$ cat src/rtl/odev1_pkg.sv
// ---------------------------------------------------------------------------
// odev1_pkg
// Shared types and constants for the odev1 truth-table driver.
//   tt_state_t : sweep FSM states (IDLE, WAIT, SAMPLE, DONE)
//   EXP_F      : expected f response vector of the gate block (bit i = index i)
//   EXP_Q      : expected q response vector of the gate block
//   SETTLE_MAX : largest legal settle time in cycles
// ---------------------------------------------------------------------------
package odev1_pkg;

   typedef enum logic [1:0] {
      IDLE   = 2'd0,
      WAIT   = 2'd1,
      SAMPLE = 2'd2,
      DONE   = 2'd3
   } tt_state_t;

   localparam logic [7:0] EXP_F      = 8'h4B;
   localparam logic [7:0] EXP_Q      = 8'h00;
   localparam int         SETTLE_MAX = 15;

endpackage

$ cat src/rtl/odev1_golden.sv
// ---------------------------------------------------------------------------
// odev1_golden
// Combinational reference of the 3-input gate network.
// Ports:
//   abc   in  3 : stimulus {a,b,c}
//   f_exp out 1 : expected f = XNOR(XOR(~a,b), NAND(b,c))
//   q_exp out 1 : expected q = NOR(XOR(~a,b), NAND(b,c), OR(~c,b))
// Only built when ODEV1_SELFCHECK_EN is defined.
// ---------------------------------------------------------------------------
import odev1_pkg::*;

module odev1_golden (
   input  logic [2:0] abc,
   output logic       f_exp,
   output logic       q_exp
);

   logic a, b, c;
   logic x_ab, n_bc, o_cb;

   assign a = abc[2];
   assign b = abc[1];
   assign c = abc[0];

   assign x_ab  = (~a) ^ b;
   assign n_bc  = ~(b & c);
   assign o_cb  = (~c) | b;

   assign f_exp = ~(x_ab ^ n_bc);
   assign q_exp = ~(x_ab | n_bc | o_cb);

endmodule

$ cat src/rtl/odev1_tt_driver.sv
// ---------------------------------------------------------------------------
// odev1_tt_driver
// Sweeps {a,b,c} through indices 0..7, holds each vector SETTLE cycles,
// then captures f_in/q_in into f_vec/q_vec (bit i = response to index i).
// Optional self-check against the built-in golden model, enabled by the
// macro ODEV1_SELFCHECK_EN; without it err_cnt and pass are tied to 0.
// Parameters:
//   SETTLE : hold cycles per vector before sampling, legal 1..15
// Ports:
//   clk      in  1 : clock, rising edge
//   rst_n    in  1 : asynchronous active-low reset
//   start    in  1 : sweep request, honoured only in IDLE
//   a, b, c  out 1 : registered stimulus, {a,b,c} = current index
//   f_in     in  1 : f response of the gate block
//   q_in     in  1 : q response of the gate block
//   busy     out 1 : sweep in progress
//   done     out 1 : one-cycle completion pulse
//   f_vec    out 8 : captured f responses
//   q_vec    out 8 : captured q responses
//   err_cnt  out 4 : mismatching vectors (0..8)
//   pass     out 1 : no mismatches in the last completed sweep
// ---------------------------------------------------------------------------
import odev1_pkg::*;

module odev1_tt_driver #(
   parameter int SETTLE = 2
) (
   input  logic       clk,
   input  logic       rst_n,
   input  logic       start,
   output logic       a,
   output logic       b,
   output logic       c,
   input  logic       f_in,
   input  logic       q_in,
   output logic       busy,
   output logic       done,
   output logic [7:0] f_vec,
   output logic [7:0] q_vec,
   output logic [3:0] err_cnt,
   output logic       pass
);

   // Out-of-range settings are pulled into 1..SETTLE_MAX so the 4-bit
   // wait counter always reaches its terminal value.
   localparam int SETTLE_C = (SETTLE < 1) ? 1 :
                             (SETTLE > SETTLE_MAX) ? SETTLE_MAX : SETTLE;
   localparam logic [3:0] WCNT_LAST = 4'(SETTLE_C - 1);

   tt_state_t  state, state_next;
   logic [2:0] idx;
   logic [3:0] wcnt;
   logic [2:0] abc;
   logic       last_idx;

   assign last_idx = (idx == 3'd7);
   assign {a, b, c} = abc;

   always_ff @(posedge clk or negedge rst_n) begin
      if (!rst_n) begin
         state <= IDLE;
      end else begin
         state <= state_next;
      end
   end

   always_comb begin
      state_next = state;
      busy       = 1'b0;
      done       = 1'b0;
      case (state)
         IDLE: begin
            if (start) state_next = WAIT;
         end
         WAIT: begin
            busy = 1'b1;
            if (wcnt == WCNT_LAST) state_next = SAMPLE;
         end
         SAMPLE: begin
            busy       = 1'b1;
            state_next = last_idx ? DONE : WAIT;
         end
         DONE: begin
            done       = 1'b1;
            state_next = IDLE;
         end
         default: state_next = IDLE;
      endcase
   end

   // Stimulus is loaded on every entry to WAIT and dropped on entry to DONE,
   // so a/b/c are already valid in the first WAIT cycle.
   always_ff @(posedge clk or negedge rst_n) begin
      if (!rst_n) begin
         idx   <= 3'd0;
         wcnt  <= 4'd0;
         abc   <= 3'd0;
         f_vec <= 8'h00;
         q_vec <= 8'h00;
      end else begin
         case (state)
            IDLE: begin
               if (start) begin
                  idx   <= 3'd0;
                  wcnt  <= 4'd0;
                  abc   <= 3'd0;
                  f_vec <= 8'h00;
                  q_vec <= 8'h00;
               end
            end
            WAIT: begin
               wcnt <= wcnt + 4'd1;
            end
            SAMPLE: begin
               f_vec[idx] <= f_in;
               q_vec[idx] <= q_in;
               if (last_idx) begin
                  abc <= 3'd0;
               end else begin
                  idx  <= idx + 3'd1;
                  wcnt <= 4'd0;
                  abc  <= idx + 3'd1;
               end
            end
            default: ;
         endcase
      end
   end

`ifdef ODEV1_SELFCHECK_EN
   logic f_exp, q_exp;
   logic mismatch;

   odev1_golden u_golden (
      .abc   (abc),
      .f_exp (f_exp),
      .q_exp (q_exp)
   );

   assign mismatch = ({f_in, q_in} != {f_exp, q_exp});

   // pass is decided on the final SAMPLE edge, so the last vector's
   // mismatch must be folded in directly rather than via err_cnt.
   always_ff @(posedge clk or negedge rst_n) begin
      if (!rst_n) begin
         err_cnt <= 4'd0;
         pass    <= 1'b0;
      end else begin
         case (state)
            IDLE: begin
               if (start) begin
                  err_cnt <= 4'd0;
                  pass    <= 1'b0;
               end
            end
            SAMPLE: begin
               if (mismatch) err_cnt <= err_cnt + 4'd1;
               if (last_idx) pass <= (err_cnt == 4'd0) && !mismatch;
            end
            default: ;
         endcase
      end
   end
`else
   assign err_cnt = 4'd0;
   assign pass    = 1'b0;
`endif

endmodule

$ cat config.mk
export PLATFORM = asap7
export DESIGN_NAME = odev1_tt_driver
export DESIGN_NICKNAME = d
export VERILOG_FILES = /design/src/rtl/odev1_pkg.sv /design/src/rtl/odev1_golden.sv /design/src/rtl/odev1_tt_driver.sv
export SDC_FILE = /design/constraint.sdc
export NUM_CORES = 1
export LEC_CHECK = 0
export ABC_AREA = 1
export BUFFER_PORTS_ARGS = -buffer_cell BUFx2_ASAP7_75t_R
export CELL_PAD_IN_SITES_DETAIL_PLACEMENT = 1
export CELL_PAD_IN_SITES_GLOBAL_PLACEMENT = 2
export CORE_MARGIN = 1.5
export CORE_UTILIZATION = 33
export CORNER = TC
export DETAILED_ROUTE_END_ITERATION = 10
export PLACE_DENSITY = 0.77
export SETUP_SLACK_MARGIN = 15.0
export SYNTH_ARGS = -nofsm -noshare
export SYNTH_HDL_FRONTEND = slang
export SYNTH_SLANG_ARGS = --single-unit
$ cat constraint.sdc
# times in ps, capacitances in fF
create_clock -name clk -period 200 [get_ports clk]
set_input_delay 40 -clock clk [delete_from_list [all_inputs] [get_ports clk]]
set_output_delay 40 -clock clk [all_outputs]
set_load 5 [all_outputs]
==> Word-level counts from Yosys, hierarchy flattened <==
Index checks and enable logic that the tools add are counted.
{ "op_classes": {"add_sub_neg": 2, "order_cmp": 2, "eq_ne": 8, "mux": 21, "reduce_logical": 9} }
{ "op_table": {"columns": ["cell", "n"], "rows": [
  ["$pmux 8 s2", 2],
  ["$bwmux 8", 2],
  ["$pmux 3 s2", 2],
  ["$pmux 4 s3", 1],
  ["$mux 3", 3],
  ["$mux 4", 2],
  ["$mux 8", 1],
  ["$pmux 2 s4", 1],
  ["$mux 2", 3],
  ["$ne 2x2->1 const B", 3],
  ["$reduce_and 3->1", 2],
  ["$add 4x1->4 const B", 1],
  ["$eq 2x2->1 const B", 2],
  ["$eq 4x1->1 const B", 1],
  ["$lt 3x4->1 const B", 1],
  ["$reduce_and 2->1", 2],
  ["$add 3x1->3 const B", 1],
  ["$demux 1 s3", 1],
  ["$eq 3x3->1 const B", 1],
  ["$ge 3x1->1 const B", 1],
  ["$mux 1", 3],
  ["$reduce_bool 3->1", 1],
  ["$eq 2x1->1 const B", 1],
  ["$logic_not 2->1", 1],
  ["other kinds (3)", 3]
]} }
{ "word_totals": {"ff_bits": 28, "output_inout_bits": 26, "word_cells": 48} }

==> Longest topological paths before layout <==
Gate-level depths: netlist (run 1).
{ "logic_depth": {"ltp_word": 6, "ltp_mapped": 7} }

==> Worst setup path after synthesis (run 1) <==
No wires, ideal clock.
{ "synth_path": {"path_kind": "register to register", "from": "register state[1]", "to": "register wcnt[1]", "setup_time_ps": 28.0, "t_arrival_ps": 188.0, "required_ps": 172.0, "slack_ps": -16.0, "path_stages_with_launch": 7, "path_cell_list": "DFFASRHQNx1 BUFx12f INVx11 NOR2x2 AOI21x1 NOR2x2 OAI21x1"} }
{ "synth_between": {"elab_chain_cells": 3, "word_cells_on_any_way": 8} }
{ "synth_lines": {"columns": ["item", "line", "source"], "rows": [
  ["start, declared", "odev1_tt_driver.sv:50", "tt_state_t state, state_next;"],
  ["start signal, assigned", "odev1_tt_driver.sv:63", "state <= state_next;"],
  ["$eq 2x2->1 (tied with other cells)", "odev1_tt_driver.sv:101", "case (state)"],
  ["$ne 2x2->1 (no source line) / $reduce_bool 3->1 (equally long branches)", null, null],
  ["$reduce_and 3->1 (no source line)", null, null],
  ["end signal, assigned", "odev1_tt_driver.sv:112", "wcnt <= wcnt + 4'd1;"],
  ["end, declared", "odev1_tt_driver.sv:52", "logic [3:0] wcnt;"]
]} }
Several ways; a longest one is shown, not always the timed one.
A chain may end at the register's enable or synchronous reset.

==> Final worst setup path (run 1) <==
{ "layout_path": {"from": "register state[1]", "to": "output busy"} }
{ "layout_between": {"elab_chain_cells": 3, "word_cells_on_any_way": 4} }
{ "layout_lines": {"columns": ["item", "line", "source"], "rows": [
  ["$eq 2x1->1 / $eq 2x2->1 (equally long branches)", "odev1_tt_driver.sv:71", "case (state)"],
  ["$reduce_or 2->1 (no source line) *", null, null],
  ["$mux 1 *", "odev1_tt_driver.sv:71", null],
  ["end, declared", "odev1_tt_driver.sv:36", "output logic busy,"]
]} }
Every way passes the cells marked *; elsewhere a longest branch is shown, timed or not.

==> qor.txt, run 1 <==
CP Cell Sequence: BUFx6f, INVx11, NOR2x2, INVx2, NAND2x2, BUFx6f
syn avg cell area: 0.134 um2
largest net degree at the start of global routing: 29
Unique masters post-synth: 21
Setup CP Type: register to output port
period utilization: 127%
max_cap viols: 0
share of cells above drive strength 1: 41.4%
Peak VDD IR: 6.38 mV
CTS clk-pin slew, worst paths: 52 ps
DR vias: 1750
# DRC: 0
1st-iter DRT viols: 11
status: complete, but fails checks
Longest Clk Path Bufs: 2
IO Port Bufs: 25
Max FO, Critical Path: 2
placed cells: 313
Area Growth Syn to Fin: 49.9%
IO Pins: 31
final instance area: 36.0 um2
Pre-antenna DRT Iters: 2
Sequential Power Share: 21.5%
Area after DPL: 30.7 um2
Vias per Instance: 4.90
CTS tree: done
DIE AREA: 133 um2
length of routed wiring on M2: 194 um
Sw Share: 46.9%
CP Capture Type: output port
Cell Area, Synth: 24.0 um2
final std cells w/o fill: 357
M4 routed WL: 25 um
Syn. warnings: 1
adder and majority gate portion of the synthesized area: 0%
FF+latch count, synth: 28
Max H-tree Level: 1
simple-gate area share of the yosys netlist: 23.5%
Setup Skew: 7.08 ps
row cnt: 31
worst-skew pair later-pin latency: 54 ps
Logic pwr share: 70.5%
most frequent cells in the layout: 67 x BUFx3, 32 x INVx1, 29 x NAND2x1, 28 x DFFASRHQNx1, 28 x TIEHIx1
Die Width: 11.5 um
core area: 71.0 um2
Int Pwr: 0.460 mW
CTS buffer count: 3
f_max: 3.94 GHz
startpoint types: register
vias in the first global route: 1732
setup violators final: 41
All-Layer GR Usage: 4.57%
Max-slew headroom: 60.2%
min Tclk post-route: 254 ps
post-synthesis xor/xnor area fraction: 0%
antenna-violating nets left: 0
Final Slew Violations: 0
CTS sink count: 28
hpwl dp: 359 um
largest family of logic cells by synthesized area: simple AND/OR/NAND/NOR gates
Slew @ Worst Pin: 127 ps
Compound-Gate Fraction of Synth Area: 19.0%
CP max-delay cell: DFFASRHQNx1
crit-path most repeated cell: BUFx6f
detailed-route wire length per cell: 1.38 um
Final nets: 301
crit path DAT: 214 ps
Net Sw Power: 0.407 mW
total power: 0.867 mW
worst path required time: 160 ps
FF-to-FF path depth: 7
Initial Util: 33.9%
final hold violations: 0
Setup WS post-layout: -53.6 ps
WL M3: 257 um
# diodes: 0
Leak Pwr: 35.8 nW
failing checks: negative setup slack
Syn Inst Count: 179
chip height: 11.5 um
clock power share: 8.0%
PwrDens: 24100 mW/mm2
root buffer cell: BUFx2
Core Util, Final: 50.8%
hold crit path type: primary input to asynchronous set/reset pin
routability cong.: 0.496
CP max stage delay: 74 ps
commonest non-fill, non-tap cell in the layout: BUFx3
global route total overflow: 0
sequential area share after synthesis: 44.1%
RSZ-0062 raised after global routing: true
first-pass GRT wire length: 800 um
Routed WL: 492 um
[repair_timing]
| item | 4_1_cts | 5_1_grt |
|---|---|---|
| gates resized for setup | 47 | 3 |
| setup buffers | 30 | 11 |
| pin swaps | 14 | 7 |
| endpoints found under the hold margin | 10 | 0 |
| endpoints found under the setup margin | 49 | 49 |
| cloned | 0 | 0 |
| hold buffers | 1 | 0 |
[power groups by stage]
stage	clock network (mW)	logic (mW)	registers [mW]
final	0.0696	0.611	0.187
after detailed placement	0	0.479	0.192
after global placement	0	0.474	0.191
after global routing	0.0773	0.640	0.189
after CTS	0.0734	0.598	0.187
after floorplan	0	0.369	0.194
[path summary, 6_finish.rpt]
| kind | from | to | slack (ps) |
|---|---|---|---|
| max | state[1]$_DFFE_PN0P_ | busy | -54 |
| min | rst_n | f_vec[3]$_DFFE_PN0P_ | 13 |
| max reg2reg | state[1]$_DFFE_PN0P_ | wcnt[1]$_DFFE_PN0P_ | -26 |
| min reg2reg | f_vec[1]$_DFFE_PN0P_ | f_vec[1]$_DFFE_PN0P_ | 68 |
| max in group asynchronous | rst_n | f_vec[0]$_DFFE_PN0P_ | 154 |
| min in group clk | q_in | q_vec[7]$_DFFE_PN0P_ | 35 |
[routing by layer]
metal  GRT usage, %  part of all wire (%)
M2             9.63                    39
M6                0                     0
M3             9.77                    52
M7                0                     0
M5             1.20                   2.8
M4             1.49                   5.1
[worst max-delay path, delay by kind of cell, from the launching register on]
family	cells	cell delay (ps)
flip-flops	1	74
buffers and inverters	4	67
AND/OR/NAND/NOR	2	19
[kinds of logic after synthesis]
| kind of cell | Yosys count |
|---|---|
| AND/OR/NAND/NOR | 59 |
| buffers and inverters | 50 |
| AO/OA/AOI/OAI | 40 |
| flip-flops | 28 |
| other | 2 |
[sequential cells by signal, indices dropped and copies added (netlist names)]
register,cells
idx,3
q_vec,8
state,2
abc,3
wcnt,4
f_vec,8
[metrics by stage]
step	TNS (ps)	hold WS [ps]	setup slack, ps
2_1_floorplan	-90.2	18.8	-12.4
3_3_place_gp	-57.2	56.7	-10.4
3_5_place_dp	-93.2	56.8	-12.2
4_1_cts	-613	14.0	-54.8
5_1_grt	-950	14.9	-63.7
6_report	-552	13.0	-53.6
[cells in the mapped netlist]
| cell type | number | share of area, % |
|---|---|---|
| NOR2x2 | 5 | 3.0 |
| AO21x1 | 3 | 1.1 |
| BUFx12f | 2 | 2.2 |
| NAND2x2 | 3 | 1.8 |
| BUFx4f | 1 | 0.49 |
| AND3x1 | 3 | 1.1 |
| AND4x1 | 1 | 0.42 |
| INVx1 | 35 | 6.4 |
| INVx2 | 3 | 0.73 |
| TIEHIx1 | 1 | 0.18 |
| OAI21x1 | 26 | 13 |
| AOI21x1 | 10 | 4.9 |
| TIELOx1 | 1 | 0.18 |
| AND2x2 | 1 | 0.36 |
| BUFx3 | 1 | 0.36 |
| OA21x2 | 1 | 0.42 |
| DFFASRHQNx1 | 28 | 44 |
| BUFx2 | 7 | 2.1 |
| NOR2x1 | 14 | 5.1 |
| NAND2x1 | 32 | 12 |
| INVx11 | 1 | 0.79 |
[area by class of cell]
type / count / area (um2)
Clock inverter: 1 / 0.0729
Fill cell: 514 / 34.9
Clock buffer: 3 / 0.219
Inverter: 39 / 1.98
Timing Repair Buffer: 92 / 9.11
Tie cell: 33 / 1.44
Multi-Input combinational cell: 99 / 10.8
Tap cell: 62 / 1.81
Sequential cell: 28 / 10.6
Note: power is estimated with default switching activity, not from simulation.
==> inputs of run 2 (changes only) <==
MAX_ROUTING_LAYER = M5   (was not set)
SKIP_LAST_GASP = 1   (was not set)
==> qor.txt, run 2 (same netlist as run 1, synthesis figures left out) <==
Max H-tree Level: 1
period utilization: 130%
setup violators final: 47
PwrDens: 23900 mW/mm2
routability cong.: 0.515
min Tclk post-route: 260 ps
global route total overflow: 0
antenna-violating nets left: 0
DR vias: 1755
Setup WS post-layout: -60.0 ps
CTS sink count: 28
worst path required time: 160 ps
Max-slew headroom: 61.1%
Leak Pwr: 37.0 nW
CTS tree: done
Max FO, Critical Path: 3
IO Port Bufs: 25
Final Slew Violations: 0
critical path's top delay family: flip-flops
DIE AREA: 133 um2
most frequent cells in the layout: 68 x BUFx3, 31 x INVx1, 28 x DFFASRHQNx1, 28 x TIEHIx1, 26 x OAI21x1
share of cells above drive strength 1: 46.4%
Setup CP Type: register to output port
worst-skew pair later-pin latency: 55 ps
chip height: 11.5 um
root buffer cell: BUFx2
RSZ-0062 raised after global routing: true
crit-path most repeated cell: BUFx6f
commonest non-fill, non-tap cell in the layout: BUFx3
startpoint types: register
Die Width: 11.5 um
CP Cell Sequence: BUFx6f, INVx11, NOR2x2, INVx2, NAND2x2, BUFx6f
largest net degree at the start of global routing: 29
CP Capture Type: output port
Longest Clk Path Bufs: 2
final hold violations: 0
Vias per Instance: 4.92
Routed WL: 473 um
f_max: 3.85 GHz
Initial Util: 33.9%
CP max stage delay: 75 ps
placed cells: 313
max_cap viols: 0
vias in the first global route: 1740
CP max-delay cell: DFFASRHQNx1
IO Pins: 31
failing checks: negative setup slack
CP bufs+invs: 4
Top Registers: f_vec (8), q_vec (8), wcnt (4)
Pre-antenna DRT Iters: 2
status: complete, but fails checks
core area: 71.0 um2
All-Layer GR Usage: 5.81%
first-pass GRT wire length: 778 um
CTS clk-pin slew, worst paths: 50 ps
Area Growth Syn to Fin: 53.6%
hpwl dp: 350 um
final std cells w/o fill: 357
Slew @ Worst Pin: 125 ps
Setup Skew: 5.44 ps
Peak VDD IR: 5.23 mV
total power: 0.881 mW
1st-iter DRT viols: 23
detailed-route wire length per cell: 1.32 um
# DRC: 0
# diodes: 0
Final nets: 301
crit path DAT: 220 ps
hold crit path type: primary input to asynchronous set/reset pin
CTS buffer count: 3
row cnt: 31
run 2: cell types whose count changed in the layout (fill, tap and decap cells not counted):
cell | previous run | this run
NOR2x2 | 10 | 8
INVx2 | 4 | 6
NAND2x2 | 6 | 22
BUFx4f | 1 | 0
NOR2x1 | 9 | 11
INVx1 | 32 | 31
BUFx3 | 67 | 68
BUFx12f | 0 | 1
BUFx6f | 19 | 18
NAND2x1 | 29 | 13
INVx4 | 1 | 0
run 2: power by group:
| group | total, mW | switching, mW | internal (mW) |
|---|---|---|---|
| sequential | 0.186 | 0.0244 | 0.162 |
| combinational | 0.623 | 0.338 | 0.286 |
| clock | 0.0714 | 0.0535 | 0.0179 |
| total | 0.881 | 0.416 | 0.466 |
run 2: final cells by class:
type / instances / area, um2
fill: 532 / 34.0
timing repair buffer: 92 / 9.20
sequential: 28 / 10.6
tie: 33 / 1.44
clock inverter: 1 / 0.0729
tap: 62 / 1.81
inverter: 39 / 1.97
clock buffer: 3 / 0.219
multi-input combinational: 99 / 11.6
run 2: routing by layer:
metal	GRT usage, %	vias to the layer above	routed length [um]
M7	-	-	0
M6	-	0	0
M5	2.12	0	25
M4	1.37	22	25
M3	8.77	58	230
M2	9.54	947	190
M1	-	728	-
run 2: what timing repair did:
action / in CTS / in global routing
endpoints found under the hold margin: 7 / 0
setup endpoints to repair: 49 / 49
setup buffers: 26 / 14
hold buffers: 1 / 0
pin swaps: 16 / 18
resized for setup: 45 / 19
run 2: final timing paths:
kind                                 startpoint              endpoint  slack, ps  cells after the start
min reg2reg                 wcnt[1]$_DFFE_PN0P_   wcnt[1]$_DFFE_PN0P_         67                      1
max in group asynchronous                 rst_n    idx[0]$_DFFE_PN0P_        157                      2
min in group clk                           f_in  f_vec[0]$_DFFE_PN0P_         37                      5
min                                       rst_n  q_vec[7]$_DFFE_PN0P_         11                      2
max reg2reg                state[1]$_DFFE_PN0P_  f_vec[7]$_DFFE_PN0P_        -42                      8
max                        state[1]$_DFFE_PN0P_                  busy        -60                      6
run 2: stage by stage:
stage	instance area, um2	utilization (%)	setup TNS [ps]	hold WS [ps]	setup slack (ps)
after CTS	34.8	49.1	-616	14.5	-62.7
final	36.9	52.0	-942	11.3	-60.0
after floorplan	25.7	-	-90.2	18.8	-12.4
after global routing	36.9	52.0	-1306	13.5	-69.2
after detailed placement	30.7	43.3	-95.3	56.8	-13.1
after global placement	30.7	43.3	-58.1	56.7	-10.5
==> inputs of run 3 (changes only) <==
clock period = 210 ps   (was 200 ps; I/O delays follow)
==> qor.txt, run 3 (same netlist as run 1, synthesis figures left out) <==
status: complete, but fails checks
failing checks: negative setup slack
row cnt: 31
Max H-tree Level: 1
Net Sw Power: 0.404 mW
1st-iter DRT viols: 21
share of cells above drive strength 1: 45.8%
Area Growth Syn to Fin: 52.6%
Setup WS post-layout: -55.0 ps
IO Pins: 31
clock power share: 8.1%
Longest Clk Path Bufs: 2
Setup Skew: 5.21 ps
crit path DAT: 223 ps
chip height: 11.5 um
PwrDens: 23200 mW/mm2
Sw Share: 47.5%
Vias per Instance: 4.92
Die Width: 11.5 um
setup slack, reg-to-reg: -40 ps
Routed WL: 488 um
final hold violations: 0
min Tclk post-route: 265 ps
commonest non-fill, non-tap cell in the layout: BUFx3
f_max: 3.77 GHz
Core Util, Final: 51.7%
DIE AREA: 133 um2
Setup CP Type: register to output port
Pre-antenna DRT Iters: 2
period utilization: 126%
Max FO, Critical Path: 3
Max-slew headroom: 61.0%
CTS buffer count: 3
RR Endpoint: q_vec[7]$_DFFE_PN0P_
worst-skew pair later-pin latency: 54 ps
CTS sink count: 28
FF-to-FF path depth: 8
Slew @ Worst Pin: 125 ps
largest net degree at the start of global routing: 29
Setup crit end: busy
hold crit path type: primary input to asynchronous set/reset pin
max_cap viols: 0
vias in the first global route: 1788
global route total overflow: 0
setup violators final: 27
detailed-route wire length per cell: 1.37 um
# diodes: 0
Final Slew Violations: 0
Top Registers: f_vec (8), q_vec (8), wcnt (4)
first-pass GRT wire length: 792 um
IO Port Bufs: 25
hpwl dp: 346 um
Int Pwr: 0.446 mW
Sequential Power Share: 21.1%
All-Layer GR Usage: 5.83%
R2R Path Start: state[1]$_DFFE_PN0P_
DR vias: 1757
CP Capture Type: output port
Final nets: 301
antenna-violating nets left: 0
CTS tree: done
core area: 71.0 um2
RSZ-0062 raised after global routing: true
crit path from: state[1]$_DFFE_PN0P_
startpoint types: register
routability cong.: 0.514
Initial Util: 33.9%
# DRC: 0
Fin Hold WS: 13.7 ps
Peak VDD IR: 5.50 mV
worst path required time: 168 ps
Logic pwr share: 70.8%
most frequent cells in the layout: 71 x BUFx3, 32 x INVx1, 28 x DFFASRHQNx1, 28 x TIEHIx1, 26 x OAI21x1
Leak Pwr: 35.9 nW
CTS clk-pin slew, worst paths: 51 ps
root buffer cell: BUFx2
## run 3: changes by cell type in the layout (fill, tap and decap cells not counted)
cell,change
NAND2x1,+1
BUFx6f,-4
INVx2,-2
INVx1,+1
BUFx3,+3
INVx3,+1
## run 3: worst min-delay path by stage
stage	end	slack (ps)	cells past startpoint
global route	f_vec[7]$_DFFE_PN0P_	15	2
global placement	f_vec[4]$_DFFE_PN0P_	57	1
floorplan	abc[0]$_DFFE_PN0P_	21	0
CTS	f_vec[7]$_DFFE_PN0P_	15	2
finish	f_vec[7]$_DFFE_PN0P_	14	2
detailed placement	f_vec[5]$_DFFE_PN0P_	57	1
## run 3: layer usage
metal / global-route usage, % / wire, um / vias up
M6: - / 0 / 0
M4: 1.31 / 27 / 25
M7: - / 0 / -
M1: - / - / 729
M5: 1.75 / 25 / 0
M2: 9.28 / 182 / 951
M3: 9.39 / 253 / 52
## run 3: per-stage QoR
stage | worst slack [ps] | total power, mW | area, um2 | instances | setup TNS, ps
after floorplan | -2.41 | 0.533 | 25.6 | 210 | -5.05
after global placement | -9.21 | 0.620 | 30.3 | 311 | -30.6
after detailed placement | -12.1 | 0.623 | 30.3 | 311 | -73.2
after CTS | -62.9 | 0.828 | 35.5 | 345 | -938
after global routing | -64.2 | 0.887 | 36.7 | 357 | -1124
final | -55.0 | 0.850 | 36.7 | 357 | -868
## run 3: repair_timing
| action | in CTS | in global routing |
|---|---|---|
| pin swaps | 25 | 15 |
| setup buffers | 28 | 18 |
| endpoints found under the setup margin | 49 | 49 |
| resized for setup | 58 | 8 |
| endpoints found under the hold margin | 1 | 0 |
| hold buffers | 1 | 0 |
| cloned | 1 | 0 |
## run 3: layout make-up
class | count | area, um2
tap | 62 | 1.81
timing repair buffer | 91 | 8.88
inverter | 39 | 1.97
tie | 33 | 1.44
multi-input combinational | 100 | 11.7
sequential | 28 | 10.6
clock buffer | 3 | 0.219
fill | 518 | 34.3
clock inverter | 1 | 0.0729
## run 3: critical path, stage by stage (launching register included)
cell and delay (ps):
DFFASRHQNx1 80, BUFx6f 30, INVx11 8, NOR2x2 9, INVx2 12, NAND2x2 9, BUFx6f 19
## run 3: power groups by stage
stage	Combinational [mW]	Sequential, mW	Clock [mW]
floorplan	0.348	0.184	0
finish	0.602	0.179	0.0689
CTS	0.577	0.181	0.0699
detailed placement	0.431	0.191	0
global placement	0.430	0.190	0
global route	0.631	0.181	0.0749
